File: src/rtl/exe_dm_pipe_reg_pkg.sv
// ---------------------------------------------------------------------------
// exe_dm_pipe_reg_pkg
//
// Purpose:
//   Shared definitions for the EXE->DM elastic pipeline register of the
//   pipelined MIPS core. It holds the default payload widths, the control
//   bundle layout, and the occupancy state encoding.
//
// Contents:
//   DSIZE_DEF / ASIZE_DEF / ISIZE_DEF : default data, register-address and
//                                       nPC widths
//   CTRL_W_DEF                        : control bundle width
//   CTRL_WEN .. CTRL_JAL              : bit positions inside the control bundle,
//                                       order {jal, mem_to_reg, mem_write,
//                                       mem_read, wen}
//   occ_state_t                       : EMPTY / ONE (M) / FULL (M+S)
//   payloadWidth()                    : total stored bits per entry
// ---------------------------------------------------------------------------
package exe_dm_pipe_reg_pkg;

    // Default payload widths
    localparam int DSIZE_DEF  = 16;
    localparam int ASIZE_DEF  = 4;
    localparam int ISIZE_DEF  = 16;

    // Control bundle width and bit positions
    localparam int CTRL_W_DEF     = 5;
    localparam int CTRL_WEN       = 0;
    localparam int CTRL_MEM_READ  = 1;
    localparam int CTRL_MEM_WRITE = 2;
    localparam int CTRL_MEM_TO_REG = 3;
    localparam int CTRL_JAL       = 4;

    // Occupancy of the two-entry skid buffer. The main register M always
    // holds the oldest entry; S only ever holds a second, younger entry.
    typedef enum logic [1:0] {
        ST_EMPTY = 2'd0,
        ST_ONE   = 2'd1,
        ST_FULL  = 2'd2
    } occ_state_t;

    // Bits stored per entry: control, write address, ALU result,
    // store data and link value.
    function automatic int payloadWidth(input int ctrlW,
                                        input int aSize,
                                        input int dSize,
                                        input int iSize);
        return ctrlW + aSize + (2 * dSize) + iSize;
    endfunction

endpackage : exe_dm_pipe_reg_pkg

File: src/rtl/exe_dm_pipe_reg_payload.sv
// ---------------------------------------------------------------------------
// pipe_payload_reg
//
// Purpose:
//   Plain width-parameterised register with a load enable and a synchronous
//   active-high reset. The EXE->DM stage uses two of these: the main
//   register M that drives the outputs, and the skid register S.
//
// Ports:
//   clk    in  1      rising-edge clock
//   rst    in  1      synchronous active-high reset, clears the contents
//   i_load in  1      capture i_d on the next rising edge
//   i_d    in  WIDTH  data to capture
//   o_q    out WIDTH  registered contents
// ---------------------------------------------------------------------------
module pipe_payload_reg #(
    parameter int WIDTH = 1
) (
    input  logic             clk,
    input  logic             rst,
    input  logic             i_load,
    input  logic [WIDTH-1:0] i_d,
    output logic [WIDTH-1:0] o_q
);

    logic [WIDTH-1:0] r_q;

    // The contents only change on an explicit load; validity is tracked by
    // the owner, so a flush never needs to touch this register.
    always_ff @(posedge clk) begin
        if (rst) begin
            r_q <= '0;
        end else if (i_load) begin
            r_q <= i_d;
        end
    end

    assign o_q = r_q;

endmodule : pipe_payload_reg

File: src/rtl/exe_dm_pipe_reg.sv
// ---------------------------------------------------------------------------
// exe_dm_pipe_reg
//
// Purpose:
//   EXE->DM pipeline register of the pipelined MIPS core, built as a
//   valid/ready elastic stage with a two-entry skid buffer. in_ready comes
//   straight from a flop, so the ready path does not ripple back into EXE.
//   A synchronous flush squashes held entries and the current input for
//   branch/jump recovery. The control bundle is forced to zero whenever no
//   valid instruction is presented, so a bubble can never write memory or
//   the register file.
//
// Optional feature (macro PIPE_PERF_EN):
//   When defined, stall_cnt counts cycles with out_valid & ~out_ready and
//   bubble_cnt counts cycles with out_valid = 0. Both wrap and clear only
//   on rst. When undefined, no counter logic exists and both read 0.
//
// Ports:
//   clk            in  1       rising-edge clock
//   rst            in  1       synchronous active-high reset
//   flush          in  1       squash held entries and the current input
//   in_valid       in  1       EXE presents a valid instruction
//   in_ready       out 1       stage can accept (registered)
//   ctrl_in        in  CTRL_W  {jal, mem_to_reg, mem_write, mem_read, wen}
//   waddr_in       in  ASIZE   destination register
//   aluout_in      in  DSIZE   ALU result / memory address
//   read_data2_in  in  DSIZE   store data
//   nPC_in         in  ISIZE   PC+1 for jal link
//   out_valid      out 1       DM side holds a valid instruction
//   out_ready      in  1       DM side consumes this cycle
//   ctrl_out       out CTRL_W  control, zero when out_valid = 0
//   waddr_out      out ASIZE   destination register
//   aluout_out     out DSIZE   ALU result
//   read_data2_out out DSIZE   store data
//   nPC_out        out ISIZE   link value
//   stall_cnt      out 32      back-pressure cycles (PIPE_PERF_EN)
//   bubble_cnt     out 32      empty-output cycles (PIPE_PERF_EN)
// ---------------------------------------------------------------------------
module exe_dm_pipe_reg
    import exe_dm_pipe_reg_pkg::*;
#(
    parameter int DSIZE  = DSIZE_DEF,
    parameter int ASIZE  = ASIZE_DEF,
    parameter int ISIZE  = ISIZE_DEF,
    parameter int CTRL_W = CTRL_W_DEF
) (
    input  logic              clk,
    input  logic              rst,
    input  logic              flush,

    input  logic              in_valid,
    output logic              in_ready,
    input  logic [CTRL_W-1:0] ctrl_in,
    input  logic [ASIZE-1:0]  waddr_in,
    input  logic [DSIZE-1:0]  aluout_in,
    input  logic [DSIZE-1:0]  read_data2_in,
    input  logic [ISIZE-1:0]  nPC_in,

    output logic              out_valid,
    input  logic              out_ready,
    output logic [CTRL_W-1:0] ctrl_out,
    output logic [ASIZE-1:0]  waddr_out,
    output logic [DSIZE-1:0]  aluout_out,
    output logic [DSIZE-1:0]  read_data2_out,
    output logic [ISIZE-1:0]  nPC_out,

    output logic [31:0]       stall_cnt,
    output logic [31:0]       bubble_cnt
);

    localparam int PW = payloadWidth(CTRL_W, ASIZE, DSIZE, ISIZE);

    // -----------------------------------------------------------------------
    // Occupancy state and registered ready
    // -----------------------------------------------------------------------
    occ_state_t r_state;
    occ_state_t w_next_state;
    logic       r_in_ready;

    logic w_in_fire;
    logic w_out_fire;
    logic w_out_valid;

    logic w_load_m;
    logic w_load_s;
    logic w_m_from_s;

    logic [PW-1:0]     w_in_payload;
    logic [PW-1:0]     w_m_d;
    logic [PW-1:0]     w_m_q;
    logic [PW-1:0]     w_s_q;
    logic [CTRL_W-1:0] w_m_ctrl;

    assign w_out_valid = (r_state != ST_EMPTY);
    assign w_in_fire   = in_valid & r_in_ready;
    assign w_out_fire  = w_out_valid & out_ready;

    assign w_in_payload = {ctrl_in, waddr_in, aluout_in, read_data2_in, nPC_in};

    // When draining from FULL the younger entry moves from S into M;
    // otherwise M only ever captures the incoming instruction.
    assign w_m_d = w_m_from_s ? w_s_q : w_in_payload;

    // State register. in_ready is registered from the next state, so it
    // equals (state != FULL) without any combinational path to out_ready.
    always_ff @(posedge clk) begin
        if (rst) begin
            r_state    <= ST_EMPTY;
            r_in_ready <= 1'b1;
        end else begin
            r_state    <= w_next_state;
            r_in_ready <= (w_next_state != ST_FULL);
        end
    end

    // Next-state and register-load decode. Flush wins over every transfer:
    // it only clears validity, the payload registers keep their contents.
    always_comb begin
        w_next_state = r_state;
        w_load_m     = 1'b0;
        w_load_s     = 1'b0;
        w_m_from_s   = 1'b0;

        if (flush) begin
            w_next_state = ST_EMPTY;
        end else begin
            unique case (r_state)
                ST_EMPTY: begin
                    if (w_in_fire) begin
                        w_load_m     = 1'b1;
                        w_next_state = ST_ONE;
                    end
                end

                ST_ONE: begin
                    if (w_in_fire && w_out_fire) begin
                        w_load_m     = 1'b1;
                        w_next_state = ST_ONE;
                    end else if (w_in_fire) begin
                        w_load_s     = 1'b1;
                        w_next_state = ST_FULL;
                    end else if (w_out_fire) begin
                        w_next_state = ST_EMPTY;
                    end
                end

                ST_FULL: begin
                    // in_ready is low here, so nothing new can arrive.
                    if (w_out_fire) begin
                        w_load_m     = 1'b1;
                        w_m_from_s   = 1'b1;
                        w_next_state = ST_ONE;
                    end
                end

                default: begin
                    w_next_state = ST_EMPTY;
                end
            endcase
        end
    end

    // -----------------------------------------------------------------------
    // Payload storage
    // -----------------------------------------------------------------------
    pipe_payload_reg #(
        .WIDTH (PW)
    ) u_main_reg (
        .clk    (clk),
        .rst    (rst),
        .i_load (w_load_m),
        .i_d    (w_m_d),
        .o_q    (w_m_q)
    );

    pipe_payload_reg #(
        .WIDTH (PW)
    ) u_skid_reg (
        .clk    (clk),
        .rst    (rst),
        .i_load (w_load_s),
        .i_d    (w_in_payload),
        .o_q    (w_s_q)
    );

    // -----------------------------------------------------------------------
    // Outputs
    // -----------------------------------------------------------------------
    assign {w_m_ctrl, waddr_out, aluout_out, read_data2_out, nPC_out} = w_m_q;

    // Only the control bundle is gated; data outputs show stale M contents
    // during bubbles, which is harmless once every enable is zero.
    assign ctrl_out  = w_out_valid ? w_m_ctrl : '0;
    assign out_valid = w_out_valid;
    assign in_ready  = r_in_ready;

    // -----------------------------------------------------------------------
    // Performance counters
    // -----------------------------------------------------------------------
`ifdef PIPE_PERF_EN
    logic [31:0] r_stall_cnt;
    logic [31:0] r_bubble_cnt;

    // Counters are cleared by reset only; a flush is ordinary pipeline
    // activity and must not hide the stalls or bubbles it causes.
    always_ff @(posedge clk) begin
        if (rst) begin
            r_stall_cnt  <= 32'd0;
            r_bubble_cnt <= 32'd0;
        end else begin
            if (w_out_valid && !out_ready) begin
                r_stall_cnt <= r_stall_cnt + 32'd1;
            end
            if (!w_out_valid) begin
                r_bubble_cnt <= r_bubble_cnt + 32'd1;
            end
        end
    end

    assign stall_cnt  = r_stall_cnt;
    assign bubble_cnt = r_bubble_cnt;
`else
    assign stall_cnt  = 32'd0;
    assign bubble_cnt = 32'd0;
`endif

endmodule : exe_dm_pipe_reg

File: config.mk
export PLATFORM = asap7
export DESIGN_NAME = exe_dm_pipe_reg
export DESIGN_NICKNAME = d
export VERILOG_FILES = /design/src/rtl/exe_dm_pipe_reg_pkg.sv /design/src/rtl/exe_dm_pipe_reg_payload.sv /design/src/rtl/exe_dm_pipe_reg.sv
export SDC_FILE = /design/constraint.sdc
export NUM_CORES = 1
export LEC_CHECK = 0
export ABC_AREA = 1
export BUFFER_PORTS_ARGS = -buffer_cell BUFx2_ASAP7_75t_R
export CAP_MARGIN = 10
export CORE_MARGIN = 1.5
export CORE_UTILIZATION = 50
export CORNER = TC
export DETAILED_ROUTE_END_ITERATION = 12
export PLACE_DENSITY = 0.81
export RECOVER_POWER = 25
export SKIP_CTS_REPAIR_TIMING = 1
export SLEW_MARGIN = 20
export SYNTH_ARGS = -nofsm -noshare
export SYNTH_HDL_FRONTEND = slang
export SYNTH_HIERARCHICAL = 1
export SYNTH_MINIMUM_KEEP_SIZE = 0
export SYNTH_SLANG_ARGS = --single-unit
File: constraint.sdc
# times in ps, capacitances in fF
create_clock -name clk -period 670 [get_ports clk]
set_input_delay 134 -clock clk [delete_from_list [all_inputs] [get_ports clk]]
set_output_delay 134 -clock clk [all_outputs]
set_load 1 [all_outputs]
# Word-level counts from Yosys, hierarchy flattened
# Index checks and enable logic that the tools add are counted.
# classes
eq_ne	3
mux	19
bitwise_logic	2
n_reduce_logical	3
# op_table
op	count
57-bit 2-to-1 mux	1
2-bit 2-to-1 mux	6
1-bit 2-to-1 mux	9
2-bit case mux with 3 select lines	1
5-bit 2-to-1 mux	1
1-bit case mux with 3 select lines	1
1-bit AND	2
2-bit by 1-bit equality test with 1-bit output, second input constant	1
2-bit equality test, second input constant	1
2-bit zero test	1
2-bit inequality test, second input constant	1
2-bit nonzero test	1
1-bit logical AND	1
# word_totals
register_bits	117
output_inout_bits	123
wordCells	31

# Depth between registers and ports, before layout
# logic_depth
word_depth	8
ltp_mapped	12
depth_no_buf	8

# Cells and area by module
# Netlist, hierarchy kept.
# by_module_without_submodules
module	n_inst	cells_per_inst	area_each_um2	seq_area_each_um2
pipe_payload_reg	2	306	41.684	16.621
exe_dm_pipe_reg	1	231	21.724	0.875

# Worst setup path before layout
# No wires, ideal clock.
# synth_path
path_type	input -> register
startpoint	input port flush
endpoint	register u_main_reg.r_q[25], in the netlist u_main_reg/o_q[25]
arrival_time_ps	325.7
required_time_ps	649.7
path_slack_ps	324.0
path_stages	12
n_path_buf	4
cell_sequence	INVx2 > NAND2x2 > NOR2x2 > BUFx6f > AOI21x1 > INVx1 > BUFx6f > INVx4 > BUFx12f > BUFx12f > NOR2x2 > NOR2x2
# synth_via
elab_cells_between_ends	3
# synth_rtl
item	line	rtl
from (decl)	exe_dm_pipe_reg.sv:49	input logic flush,
1-bit 2-to-1 mux	exe_dm_pipe_reg.sv:124	if (flush) begin
via w_load_m	exe_dm_pipe_reg.sv:84	logic w_load_m;
to (signal assigned)	exe_dm_pipe_reg_payload.sv:34	r_q <= i_d;
to (decl)	exe_dm_pipe_reg_payload.sv:26	logic [WIDTH-1:0] r_q;
# The timed path passes the listed nets, and every way through them passes these cells.
# A chain may end at the register's enable or synchronous reset.

# Worst setup path after layout
# layout_path
startpoint	register r_state[0]
endpoint	register u_skid_reg.r_q[42], in the netlist u_skid_reg/o_q[42]
# layout_via
elab_chain_cells	6
elab_cells_between_ends	7
# layout_rtl
item	line	rtl
from (decl)	exe_dm_pipe_reg.sv:76	occ_state_t r_state;
from (signal assigned)	exe_dm_pipe_reg.sv:111	r_state <= w_next_state;
2-bit nonzero test	exe_dm_pipe_reg.sv:94	assign w_out_valid = (r_state != ST_EMPTY);
1-bit AND	exe_dm_pipe_reg.sv:96	assign w_out_fire = w_out_valid & out_ready;
1-bit logical AND	exe_dm_pipe_reg.sv:136	if (w_in_fire && w_out_fire) begin
1-bit 2-to-1 mux	exe_dm_pipe_reg.sv:136	
1-bit 2-to-1 mux *	exe_dm_pipe_reg.sv:127	unique case (r_state)
1-bit 2-to-1 mux *	exe_dm_pipe_reg.sv:124	
via w_load_s	exe_dm_pipe_reg.sv:85	logic w_load_s;
to (signal assigned)	exe_dm_pipe_reg_payload.sv:34	
to (decl)	exe_dm_pipe_reg_payload.sv:26	
# The timed path passes the listed nets; every way through them passes the cells marked *.

==> flow_summary.rst <==
.. list-table::
   :header-rows: 1

   * - Metric
     - Value
   * - H-Tree Depth
     - 4
   * - Fin nets
     - 999
   * - Register-to-Register Setup Slack
     - ~260 ps
   * - Chip Width
     - ~17 µm
   * - Clock buffers created by TritonCTS
     - 17
   * - Worst clock skew on the final layout
     - 5.52 ps
   * - Post-Layout Cell Count
     - 1056
   * - Worst-margin pin slew
     - 239 ps
   * - Pin count of the biggest net entering global routing
     - 59
   * - Via count of the routed design
     - 6536
   * - Fraction of layout cells with a size suffix above 1
     - 0.388
   * - Overall Global Routing Usage
     - 0.0767
   * - Status
     - finished, final reports clean
   * - Setup repair after global routing missed its margin
     - no
   * - Launching element type of the critical path
     - flop
   * - Worst-skew pair later-pin latency
     - around 83 ps
   * - Synth-to-layout area growth
     - 10.3%
   * - Post-detailed-placement half-perimeter wirelength
     - between 1 and 1.5 mm
   * - Vias in the first global route
     - between 6000 and 7000
   * - Number of placement rows
     - 53
   * - Class of the most critical hold timing path
     - flop to flop
   * - Critical setup path kind
     - flop to flop
   * - Endpoint of the worst hold-timing path
     - u_main_reg/o_q[4]
   * - Post-detailed-routing wire length
     - 1.92 mm
   * - Worst hold path cell count
     - 3
   * - Data required time of the worst path
     - 737 ps
   * - Critical register-to-register path startpoint
     - r_state[0]
   * - Detail-routed via count per cell
     - 6.19
   * - Critical Path Fanout Max
     - 34
   * - Count of pins on the block boundary
     - 185
   * - Worst supply voltage drop on vdd
     - approximately 2200 µV
   * - Post-layout minimum cycle time
     - 405 ps
   * - Routed WL per cell
     - 1.82 µm
   * - Die Area
     - 306 µm²
   * - Critical-path cell with the highest stage delay
     - BUFx3_ASAP7_75t_R
   * - Cell leakage power
     - 103 nW
   * - Share of the cycle needed by the critical path after routing
     - 0.605
   * - Leading cell types in the layout, fill and taps excluded
     - NOR2x1_ASAP7_75t_R (132), BUFx2_ASAP7_75t_R (122), INVx1_ASAP7_75t_R (118)
   * - Placed cell count
     - between 1000 and 1500
   * - Setup violation total in the final timing report
     - 0
   * - Final Slew Violations
     - 0
   * - Max stage delay on crit path
     - 93 ps
   * - Max_slew headroom
     - 0.254
   * - Clock slew seen by the registers of the worst setup and hold paths
     - 15 ps
   * - Mean instance size in the synthesized netlist
     - 0.125 µm²
   * - Area of the placeable core
     - approximately 210 µm²
   * - # fillers
     - 1060
   * - Number of warnings issued by yosys
     - 34
   * - Type of element capturing the critical path
     - flop
   * - Leading cell type in the layout, fill and taps excluded
     - NOR2x1_ASAP7_75t_R
   * - Floorplan die height
     - about 17 µm
   * - Mapped Cells
     - 843
   * - Diode count
     - 0
   * - Reg2Reg Depth
     - 6
   * - Clock tree from TritonCTS
     - built
   * - Initial DRC Count
     - about 110
   * - Share of the yosys chip area belonging to registers
     - 0.325
   * - Final number of hold-violating endpoints
     - 0
   * - Starting density of the core
     - 0.507
   * - Worst-case clock buffer depth
     - 2
   * - Wire length of the first global-routing pass
     - ~3 mm
   * - Final weighted congestion in routability-driven placement
     - 0.527
   * - Arrival time worst endpoint
     - 472 ps
   * - Port bufs
     - 120
   * - CTS sink count
     - 117
   * - Maximum clock frequency
     - 2470 MHz
   * - Register bit total from synthesis
     - 117
   * - Detail Route Antenna Nets
     - 0
   * - Max-capacitance violation count
     - 0
   * - DRC viols
     - 0
   * - List of cells traversed by the critical path
     - NAND2x1 -> AOI21x1 -> AND2x2 -> BUFx3 -> OAI21x1 -> NOR2x2
   * - Sum of negative setup slack
     - 0 ps
   * - Synthesized area
     - 105 µm²
   * - Sum of overflow across all layers after global routing
     - 0
   * - Power Density
     - 5110 nW/µm²
   * - Min-delay src
     - u_main_reg/o_q[4]
   * - Root Buffer Master
     - BUFx4_ASAP7_75t_R
   * - Endpoint of the most critical register-to-register path
     - u_skid_reg/o_q[42]
   * - Count of distinct cell types in the synthesized netlist
     - 21
   * - First-pass detailed-route iteration total
     - 4
## cell families after synthesis
| group | after synthesis | synth area share |
|---|---|---|
| AND/OR/NAND/NOR | 247 | 0.263 |
| buffers and inverters | 245 | 0.173 |
| AO/OA/AOI/OAI | 233 | 0.239 |
| flip-flops | 117 | 0.325 |
| other | 1 | 0.000416 |
## state kept, by name (all words and copies together) (netlist names)
name	cells
r_state	2
u_skid_reg/o_q	57
in_ready	1
u_main_reg/o_q	57
## worst max-delay path: cells and delay by family (launching register included)
| family | cells | cell delay [ps] |
|---|---|---|
| AND/OR/NAND/NOR | 3 | 137 |
| AO/OA/AOI/OAI | 2 | 57 |
| flip-flops | 1 | 73 |
| buffers and inverters | 1 | 93 |
## worst max path at each step
stage,startpoint,to,slack (ps),cells past startpoint
floorplan,flush,u_main_reg/o_q[25],324,12
detailed placement,flush,u_main_reg/o_q[47],161,9
global placement,flush,u_main_reg/o_q[45],167,9
finish,r_state[0],u_skid_reg/o_q[42],265,6
CTS,r_state[0],u_skid_reg/o_q[45],228,6
global route,r_state[0],u_skid_reg/o_q[42],251,6
## cells in the mapped netlist, drive strengths merged
cell type / n / area share
NOR2: 234 / 0.25
AOI21: 4 / 0.0044
DFFHQN: 117 / 0.32
AO21: 57 / 0.052
AND2: 7 / 0.0058
BUF: 120 / 0.12
NAND2: 6 / 0.0061
TIELO: 1 / 0.00042
OA21: 57 / 0.055
INV: 125 / 0.054
OAI21: 115 / 0.13
## where the power goes
part | leakage (nW) | switching (mW) | internal (mW)
Sequential | 26.0 | 0.00271 | 0.221
Combinational | 68.1 | 0.0541 | 0.0356
Clock | 9.41 | 0.0922 | 0.187
Total | 103 | 0.149 | 0.443
## final cells by class
cell class | instances | area, µm² | area share
multi-input cells | 480 | 52.8 | 0.456
flip-flops and latches | 117 | 34.1 | 0.294
repair buffers | 132 | 11.1 | 0.0955
clock buffers | 26 | 5.83 | 0.0503
inverters | 125 | 5.67 | 0.0489
well taps | 106 | 3.09 | 0.0267
tie cells | 64 | 2.80 | 0.0242
clock inverters | 6 | 0.496 | 0.00428
## per-layer routing
metal	wire, µm	vias to the layer above	global-route usage	part of all wire
M1	-	2651	-	-
M2	745	3413	0.167	0.39
M3	874	344	0.144	0.45
M4	173	128	0.0329	0.090
M5	127	0	0.0334	0.066
M6	0	0	0	0
M7	0	-	0	0
## metrics by stage
| step | total power, mW | hold WS [ps] | util | area (µm²) | setup WS (ps) |
|---|---|---|---|---|---|
| 2_1_floorplan | 0.308 | 64.1 | - | 108 | 324 |
| 3_3_place_gp | 0.318 | 66.5 | 0.521 | 108 | 167 |
| 3_5_place_dp | 0.319 | 67.2 | 0.521 | 108 | 161 |
| 4_1_cts | 0.594 | 67.5 | 0.552 | 114 | 228 |
| 5_1_grt | 0.607 | 68.5 | 0.559 | 116 | 251 |
| 6_report | 0.593 | 66.8 | 0.559 | 116 | 265 |
No activity file was read; power rests on OpenSTA's default activity.
